[config.mk]
export PLATFORM = ihp-sg13g2
export DESIGN_NAME = field_byte_packer
export DESIGN_NICKNAME = d
export VERILOG_FILES = /design/src/rtl/field_packer_pkg.sv /design/src/rtl/field_out_reg.sv /design/src/rtl/field_byte_packer.sv
export SDC_FILE = /design/constraint.sdc
export NUM_CORES = 1
export LEC_CHECK = 0
export ABC_AREA = 1
export BUFFER_PORTS_ARGS = -buffer_cell sg13g2_buf_2
export CORE_MARGIN = 22
export CORE_UTILIZATION = 35
export CTS_CLUSTER_SIZE = 8
export DETAILED_ROUTE_END_ITERATION = 12
export RECOVER_POWER = 100
export SYNTH_ARGS = -nofsm -noshare
export SYNTH_HDL_FRONTEND = slang
export SYNTH_SLANG_ARGS = --single-unit
[constraint.sdc]
create_clock -name clk -period 2.6 [get_ports clk]
set_input_delay 0.13 -clock clk [delete_from_list [all_inputs] [get_ports clk]]
set_output_delay 0.13 -clock clk [all_outputs]
set_load 0.005 [all_outputs]
[src/rtl/field_packer_pkg.sv]
// Shared types for the network-order byte packer: field sizes, FSM states
// and the packed field record carried by the output register.
package field_packer_pkg;

  localparam int MAX_BYTES = 8;
  localparam int DATA_W    = 8 * MAX_BYTES;
  localparam int BYTES_W   = 4;

  typedef enum logic [1:0] {
    SZ16   = 2'b00,
    SZ32   = 2'b01,
    SZ64   = 2'b10,
    SZ_BAD = 2'b11
  } field_size_e;

  typedef enum logic {
    ST_IDLE = 1'b0,
    ST_FILL = 1'b1
  } fill_state_e;

  typedef struct packed {
    logic [DATA_W-1:0]  data;
    logic [BYTES_W-1:0] bytes;
    logic               last;
    logic               err;
  } field_t;

  // The illegal encoding still packs a full-width field; the caller flags it.
  function automatic int size_to_bytes(input field_size_e size);
    int n;
    case (size)
      SZ16:    n = 2;
      SZ32:    n = 4;
      SZ64:    n = 8;
      default: n = 8;
    endcase
    return n;
  endfunction

endpackage

[src/rtl/field_out_reg.sv]
// Single-entry valid/ready output slot holding one packed field.
module field_out_reg
  import field_packer_pkg::*;
(
  input  logic   clk,
  input  logic   rst,
  input  logic   load,
  input  field_t in_field,
  input  logic   out_ready,
  output logic   out_valid,
  output field_t out_field
);

  logic   valid_q, valid_d;
  field_t field_q, field_d;

  // Load wins over drain so back-to-back fields keep valid high.
  always_comb begin
    valid_d = valid_q;
    field_d = field_q;
    if (load) begin
      valid_d = 1'b1;
      field_d = in_field;
    end else if (out_ready) begin
      valid_d = 1'b0;
    end else begin
      valid_d = valid_q;
    end
  end

  // Slot register.
  always_ff @(posedge clk or posedge rst) begin
    if (rst) begin
      valid_q <= 1'b0;
      field_q <= '0;
    end else begin
      valid_q <= valid_d;
      field_q <= field_d;
    end
  end

  assign out_valid = valid_q;
  assign out_field = field_q;

endmodule

[src/rtl/field_byte_packer.sv]
// Gathers big-endian bytes into a right-justified host-order field of 2/4/8
// bytes, closing early on s_last, and hands it to a one-entry output slot.
module field_byte_packer #(
  parameter int MAX_BYTES = 8
) (
  input  logic                   clk,
  input  logic                   rst,
  input  logic                   s_valid,
  output logic                   s_ready,
  input  logic [7:0]             s_data,
  input  logic                   s_last,
  input  logic [1:0]             cfg_size,
  output logic                   m_valid,
  input  logic                   m_ready,
  output logic [8*MAX_BYTES-1:0] m_data,
  output logic [3:0]             m_bytes,
  output logic                   m_last,
  output logic                   m_err
);
  import field_packer_pkg::*;

  fill_state_e        state_q, state_d;
  logic [3:0]         count_q, count_d;
  logic [3:0]         size_q, size_d;
  logic               err_q, err_d;
  logic [DATA_W-1:0]  acc_q, acc_d;
  logic               accept_s;
  logic               done_s;
  logic               load_s;
  field_t             field_s;
  field_t             out_field_s;

  assign s_ready  = !rst && (!m_valid || m_ready);
  assign accept_s = s_valid && s_ready;

  // Next-state, accumulate and completion detection for the field in progress.
  always_comb begin
    state_d = state_q;
    count_d = count_q;
    size_d  = size_q;
    err_d   = err_q;
    acc_d   = acc_q;
    done_s  = 1'b0;
    load_s  = 1'b0;
    field_s = '0;
    if (accept_s) begin
      case (state_q)
        ST_IDLE: begin
          size_d  = 4'(size_to_bytes(field_size_e'(cfg_size)));
          err_d   = (cfg_size == 2'b11);
          acc_d   = {{(DATA_W-8){1'b0}}, s_data};
          count_d = 4'd1;
          done_s  = s_last;
          state_d = ST_FILL;
        end
        ST_FILL: begin
          acc_d   = {acc_q[DATA_W-9:0], s_data};
          count_d = count_q + 4'd1;
          done_s  = ((count_q + 4'd1) == size_q) || s_last;
        end
        default: begin
          state_d = ST_IDLE;
          count_d = 4'd0;
        end
      endcase
      if (done_s) begin
        load_s        = 1'b1;
        field_s.data  = acc_d;
        field_s.bytes = count_d;
        field_s.last  = s_last;
        field_s.err   = err_d;
        state_d       = ST_IDLE;
        count_d       = 4'd0;
      end else begin
        load_s = 1'b0;
      end
    end else begin
      load_s = 1'b0;
    end
  end

  // Field-assembly state; a reset discards any partial field.
  always_ff @(posedge clk or posedge rst) begin
    if (rst) begin
      state_q <= ST_IDLE;
      count_q <= 4'd0;
      size_q  <= 4'd2;
      err_q   <= 1'b0;
      acc_q   <= '0;
    end else begin
      state_q <= state_d;
      count_q <= count_d;
      size_q  <= size_d;
      err_q   <= err_d;
      acc_q   <= acc_d;
    end
  end

  field_out_reg u_out_reg (
    .clk       (clk),
    .rst       (rst),
    .load      (load_s),
    .in_field  (field_s),
    .out_ready (m_ready),
    .out_valid (m_valid),
    .out_field (out_field_s)
  );

  assign m_data  = out_field_s.data;
  assign m_bytes = out_field_s.bytes;
  assign m_last  = out_field_s.last;
  assign m_err   = out_field_s.err;

endmodule

# After elaboration in Yosys (flattened, before gate mapping)

Cells that the tools add are included.

Bits in registers: 137
Logic and storage cells: 38
Output and inout bits: 72
Bits of input ports: 15

Reduce and logical (&&, ||, !) cells: 9
Add/subtract/negate cells: 1
Bitwise gates (word level): 1
Mux-type cells: 14
Eq/ne operators: 3

Operators by type and width:

| kind                  | count |
|---|---|
| $mux W70              | 2 |
| $pmux W64 S2          | 1 |
| $pmux W4 S2           | 2 |
| $mux W1               | 7 |
| $add A4 B1 Y4 const B | 1 |
| $eq A4 B4 Y1          | 1 |
| $mux W4               | 1 |
| $eq A2 B1 Y1 const B  | 1 |
| $eq A2 B2 Y1 const B  | 1 |
| $logic_and A1 B1 Y1   | 2 |
| $logic_not A1 Y1      | 2 |
| $logic_not A2 Y1      | 1 |
| $logic_or A1 B1 Y1    | 2 |
| $pmux W1 S2           | 1 |
| $reduce_and A2 Y1     | 1 |
| $reduce_bool A2 Y1    | 1 |
| $not A1 Y1            | 1 |

# Logic depth before layout (Yosys ltp)

Gate-level depths: netlist (run 1).

Depth in word-level cells: 8
Depth in mapped cells: 14
Mapped depth without buffers: 11

# By module

From an unflattened synthesis (run 1), not the netlist that was laid out.

Cells, all modules: 687
Area, all modules: 11880.7 µm²

Modules (own cells, without submodules):

| module            | cells each | times used | seq. area each (µm²) | area an instance (µm²) |
|---|---|---|---|---|
| field_out_reg     | 301        | 1          | 3478.2               | 6090.9 |
| field_byte_packer | 386        | 1          | 3184.3               | 5789.7 |

# Least setup slack after synthesis (run 1)

No wires, ideal clock.

Kind: register -> register
Start point: reg count_q[1]
End point: reg u_out_reg.field_q, in the netlist u_out_reg.out_field[6]
Arrival time: 1047 ps
Data required time: 2482 ps
Buffers on the path: 3
Clock period less this slack: 1165 ps
Library setup time: 118 ps
Cell stages (with the launch flop): 13
Slack: 1435 ps
Cells stage by stage: dfrbpq_1 > nand3_1 > nand3_1 > nand2_1 > nor2b_2 > nand2_2 > nand2_2 > buf_8 > nand2_2 > buf_16 > buf_16 > nand2_2 > nand2_2

Cells in the longest elaborated chain, start to end: 7
Elaborated cells between the ends (all ways): 9
Classes of those cells: add/sub: 1; eq/ne: 1; mux: 6; reduce/logical: 1

Ends and longest elaborated chain:

| what                                | RTL line                | source |
|---|---|---|
| start: declaration                  | field_byte_packer.sv:23 | `logic [3:0] count_q, count_d;` |
| start signal: assignment            | field_byte_packer.sv:92 | `count_q <= count_d;` |
| $add A4 B1 Y4 *                     | field_byte_packer.sv:59 | `done_s = ((count_q + 4'd1) == size_q) \|\| s_last;` |
| $eq A4 B4 Y1 *                      | field_byte_packer.sv:59 |  |
| $logic_or A1 B1 Y1 *                | field_byte_packer.sv:59 |  |
| $pmux W1 S2 *                       | field_byte_packer.sv:47 | `case (state_q)` |
| $mux W1 *                           | field_byte_packer.sv:46 | `if (accept_s) begin` |
| $mux W70 or $mux W1 (tied branches) | field_byte_packer.sv:66 | `if (done_s) begin` |
| $mux W70 or $mux W1 (tied branches) | field_byte_packer.sv:46 |  |
| end signal: assignment              | field_out_reg.sv:38     | `field_q <= field_d;` |
| end: declaration                    | field_out_reg.sv:15     | `field_t field_q, field_d;` |

Mark *: on every way between the ends. The rest lies on a longest branch, timed or not. The select of a mux whose other input is x is not followed.
A chain may end at the register's enable or synchronous reset.

# Final worst setup path (run 1)

Start point: reg count_q[1]
End point: reg u_out_reg.field_q, in the netlist u_out_reg.out_field[11]

The elaborated chain is that of the path after synthesis.

==> impl_metrics.toml, run 1 <==
[cells_and_area]
diodes = 0
drive_gt1_share_pct = 20.5
nNetsFinal = 775
n_fill_cell = 1888
design_area_um2 = 13100
synthToLayoutAreaGrowth_pct = 19.4

[routing]
wl_metal2_mm = 11.7
vias = 4366
postRouteAntennaNets = 0
drtIter0Drc = 178
wl_per_cell_um = 28.0
viasPerCell = 5.70
drc_errors = 0
dr_wl_metal4_um = 215
dr.pass1.iters = 4
wirelength_mm = 21.4
metal3_length_mm = 9.50

[worst_setup_path]
critPathRequiredTime_ns = 2.85
critPathKind = "flop to flop"
cp-start-kind = "flop"
endpoint_kind = "flop"
critical_path_arrival_ns = 2.12
cp_max_fo = 8

[power_and_ir_drop]
leakage_nw = 1180
power_density_nw_per_um2 = 500
irDropWorstVdd_mv = 10.0

[sta]
fmax_ghz = 0.535
rsz0062_at_grt = "false"
fin_crit_ns = 1.87
drv_slew = 0
slew_headroom_pct = 89.2
worst-slew-pin-transition_ns = 0.270
fin_crit_sh_pct = 71.9
finalHoldViolations = 0
skew_ns = 0.00598
setup_viol = 0
drv_fanout = 1
tns_ns = 0

[status]
status = "complete, but fails checks"
violations = "fanout limit"

[global_route]
antenna_found_initial = 0
grt_pass1_vias = 4764
grt_max_degree = 17
track_usage_pct = 6.07
grt.overflow.total = 0
grt_pass1_wl_mm = 33.2

[floorplanning]
dieWidth_um = 221
die_height_um = 221
rows = 46
core_um2 = 30800
start_util_pct = 35.8
taps = 0
io_pins = 87
die_area_um2 = 49000

[clock_tree]
clock_path_buffers = 3
cts_buffers = 49
hold_buffers = 14
cts.htree.levels = 5
cts_tree = "built"
cts-resized-gates = 0
post_cts.repair.setup_buffers = 0
clk_latency_ns = 0.37
clk_pin_slew_ns = 0.02
clock-sinks = 136
root_buffer = "buf_8"

[placement]
gp_congestion = 0.519
io_buffers = 86
place_area_um2 = 11700
hpwl_mm = 16.2

[min_path]
min_path_type = "input port to flop"

[synthesis]
syn_inst = 573
yosys_warnings = 1
syn_area_per_cell_um2 = 19.2
synth_seq_area_share_pct = 60.5
syn-num-nets = 588
synthDistinctLibCells = 21
synthFlopType = "dfrbpq_1"
synth-seq-cells = 136
syn_area_um2 = 11000

[job]
drv_cap = 0
==> critical path, stage by stage (launching register included) <==
cell	delay, ns
dfrbpq_1	0.23
nand3_1	0.15
nand2_1	0.08
nand2_1	0.10
nand2_1	0.05
nand2_1	0.05
nand2_1	0.08
nand2_1	0.18
nand2_1	0.22
buf_1	0.24
buf_1	0.23
nand2_1	0.11
nand2_2	0.04
==> metal layers <==
layer   vias up  part of all wire, %  GRT usage [%]
Metal5        -                    0              0
Metal4        0                  1.0          0.110
Metal3       41                   44           9.72
Metal2     1992                   55           15.0
Metal1     2333                    -              -
==> registers in the layout (all words and copies together) (netlist names) <==
signal	count
acc_q	56
size_q	3
state_q	1
u_out_reg.out_field	70
err_q	1
u_out_reg.out_valid	1
count_q	4
==> through the flow <==
step	power, mW	instances	hold slack [ns]	utilization, %	setup WS [ns]
3_5_place_dp	4.07	695	0.278	38.0	0.939
6_report	6.58	766	0.196	42.7	0.730
2_1_floorplan	3.80	573	0.204	-	1.07
3_3_place_gp	4.06	695	0.276	38.0	0.944
5_1_grt	6.81	766	0.208	42.7	0.544
4_1_cts	6.69	766	0.0869	43.8	0.943
==> report_power, final <==
group | internal [mW] | switching, mW
sequential | 3.31 | 0.141
clock | 1.83 | 0.766
combinational | 0.225 | 0.305
total | 5.37 | 1.21
==> layout make-up <==
type                            count  area (um2)  area share (%)
Clock inverter                      8        43.5           0.331
Multi-Input combinational cell    363        3330            25.3
Timing Repair Buffer              171        1390            10.6
Inverter                           39         212            1.61
Sequential cell                   136        6660            50.7
Clock buffer                       49        1500            11.4
==> cell usage after synthesis (all sizes together) (2+ instances only) <==
cell type / count / area (um2)
dfrbpq: 136 / 6660
mux2: 8 / 145
nand2b: 9 / 81.6
xor2: 2 / 29.0
inv: 39 / 214
a21oi: 3 / 27.2
nand3: 64 / 581
nor2: 6 / 50.8
o21ai: 53 / 481
nand2: 213 / 2070
buf: 35 / 611
nand4: 3 / 32.7
==> path summary, 6_finish.rpt <==
path / start / end / slack, ns / depth (start not counted)
max in group asynchronous: rst / u_out_reg.out_field[22] / 1.41 / 6
min in group asynchronous: rst / u_out_reg.out_valid / 0.41 / 3
max reg2reg: count_q[1] / u_out_reg.out_field[11] / 0.73 / 12
min reg2reg: u_out_reg.out_field[62] / u_out_reg.out_field[62] / 0.28 / 2
min: s_valid / size_q[2] / 0.20 / 4
max: count_q[1] / u_out_reg.out_field[11] / 0.73 / 12
==> cells in the final DEF (no fill, tap or decap), drive strengths merged <==
| cell | count |
|---|---|
| a22oi | 1 |
| nand3 | 64 |
| nand2b | 9 |
| inv | 47 |
| nor2b | 1 |
| xor2 | 2 |
| mux2 | 8 |
| a21oi | 3 |
| dlygate4sd3 | 14 |
| dfrbpq | 136 |
| nor2 | 6 |
| nand2 | 213 |
| o21ai | 53 |
| buf | 206 |
| nand4 | 3 |
==> cell families after synthesis <==
group                  share of synthesized area [%]
multiplexers                                    1.32
buffers and inverters                           7.50
XOR/XNOR                                       0.264
AO/OA/AOI/OAI                                   4.71
flip-flops                                      60.5
AND/OR/NAND/NOR                                 25.7
No activity file was read; power rests on OpenSTA's default activity.
==> run 2: changes to the inputs <==
- clock period: 2.6 -> 1.6 ns (I/O delays scaled with it)
==> run 2 against run 1 <==
The flow still finishes with violations (fanout limit). Via count up 0.18%. Global-route usage about the same. Combinational power up 72%. Sequential power up 63%. Power up 63%. Utilization up 1.0 points. Die area unchanged. Hold slack worse by 0.15 ns. Clock power up 62%. Routed wire length down 0.84%. First-iteration DRC count down 8.4%. Register-to-register slack worse by 0.60 ns. Largest power group unchanged.
==> impl_metrics.toml, run 2 (same netlist as run 1, synthesis figures left out) <==
[clock_tree]
clock_path_buffers = 3
cts-resized-gates = 0
cts.htree.levels = 5
clock-sinks = 136
root_buffer = "buf_8"
cts_buffers = 49
clk_pin_slew_ns = 0.02
cts_tree = "built"
clk_latency_ns = 0.37

[power_and_ir_drop]
clockPowerShare_pct = 39.3
power_density_nw_per_um2 = 798
seq_power_share_pct = 52.3
irDropWorstVdd_mv = 13.4
p_total_mw = 10.7
combPwrFrac_pct = 8.5
p_sw_share_pct = 18.5
leakage_nw = 1180
internal-power_mw = 8.75
switching_power_mw = 1.98

[floorplanning]
dieWidth_um = 221
rows = 46
start_util_pct = 35.8
die_height_um = 221
core_um2 = 30800
taps = 0
die_area_um2 = 49000
io_pins = 87

[routing]
viasPerCell = 5.61
drc_errors = 0
wl_per_cell_um = 27.3
drtIter0Drc = 163
postRouteAntennaNets = 0
dr.pass1.iters = 4
vias = 4374
wirelength_mm = 21.2

[worst_setup_path]
critical_path_arrival_ns = 1.72
rr_startpoint = "count_q[1]"
rr_worst_depth = 10
cp-start-kind = "flop"
cp_max_fo = 8
endpoint_kind = "flop"
endpoint = "u_out_reg.out_field[6]"
r2r-end = "u_out_reg.out_field[6]"
regToRegSetupSlack_ns = 0.13
worstPathCellList = "nand3_1 > nand2_2 > nand3_1 > nand2_1 > nand2_2 > nand2_2 > buf_1 > buf_1 > nand3_1 > nand2_2"
critPathRequiredTime_ns = 1.85
cpMostUsedCell = "nand2_2"
critPathKind = "flop to flop"
max_stage_delay_ns = 0.24
setup.worst_path.start = "count_q[1]"
crit_slowest_cell = "dfrbpq_1"

[placement]
dp_slack_ns = 0.195
gp_congestion = 0.517
hpwl_mm = 16.2
place_area_um2 = 11900
io_buffers = 86
dpl.cell_count = 708

[min_path]
min_path_type = "input port to flop"
min_from = "s_valid"

[sta]
fin_crit_ns = 1.47
hold_ws_ns = 0.0473
fmax_ghz = 0.682
rsz0062_at_grt = "false"
drv_fanout = 1
finalHoldViolations = 0
slew_headroom_pct = 90.5
tns_ns = 0
setup_ws_ns = 0.134
fin_crit_sh_pct = 91.6
worst-slew-pin-transition_ns = 0.237
skew_ns = 0.00542
drv_slew = 0
setup_viol = 0

[global_route]
grt.overflow.total = 0
grt_pass1_wl_mm = 33.1
grt_max_degree = 17
antenna_found_initial = 0
grt_pass1_vias = 4768
track_usage_pct = 6.04

[cells_and_area]
instances_no_fill = 779
final_core_util_pct = 43.7
diodes = 0
design_area_um2 = 13500
n_fill_cell = 1849
multiInputGateArea_um2 = 3480
mostFrequentLayoutCells = "149 x buf_1, 136 x dfrbpq_1, 133 x nand2_2"
layout_commonest_cell = "buf_1"
layout.area.seq_um2 = 6660
drive_gt1_share_pct = 26.4
nNetsFinal = 788
synthToLayoutAreaGrowth_pct = 22.2
largest_reg_flops = 70

[status]
status = "complete, but fails checks"
violations = "fanout limit"

[job]
drv_cap = 0
[run 2: layout make-up]
| type | instances | area share [%] |
|---|---|---|
| flip-flops and latches | 136 | 49.5 |
| clock buffers | 49 | 11.2 |
| clock inverters | 8 | 0.324 |
| repair buffers | 184 | 11.5 |
| multi-input cells | 363 | 25.9 |
| inverters | 39 | 1.58 |
[run 2: worst min path at each step]
stage / to / slack, ns / cells past startpoint
2_1_floorplan: u_out_reg.out_valid / 0.15 / 1
3_5_place_dp: u_out_reg.out_valid / 0.24 / 2
5_1_grt: count_q[0] / 0.05 / 4
6_report: count_q[1] / 0.05 / 4
4_1_cts: count_q[0] / 0.04 / 4
3_3_place_gp: u_out_reg.out_valid / 0.23 / 2
[run 2: timing repair]
action                    in CTS  in global routing
hold buffers                  14                  0
setup buffers                  0                  0
hold endpoints to repair      25                  0
[run 2: power groups by stage]
stage	Combinational (mW)	Sequential [mW]	Clock, mW
after floorplan	0.558	5.61	0
after global placement	0.967	5.66	0
after detailed placement	0.978	5.67	0
after CTS	1.01	5.63	4.26
after global routing	1.04	5.66	4.43
final	0.909	5.62	4.22
[run 2: metal layers]
metal | part of all wire, % | routed length (um) | up-vias | track usage, %
Metal1 | - | - | 2360 | -
Metal2 | 55 | 11600 | 1980 | 14.9
Metal3 | 45 | 9490 | 34 | 9.79
Metal4 | 0.80 | 171 | 0 | 0
Metal5 | 0 | 0 | - | 0
[run 2: critical path: cells and delay by family (launching register included)]
kind                   cells  cell delay [ns]
AND/OR/NAND/NOR            8             0.73
flip-flops                 1             0.24
buffers and inverters      2             0.38
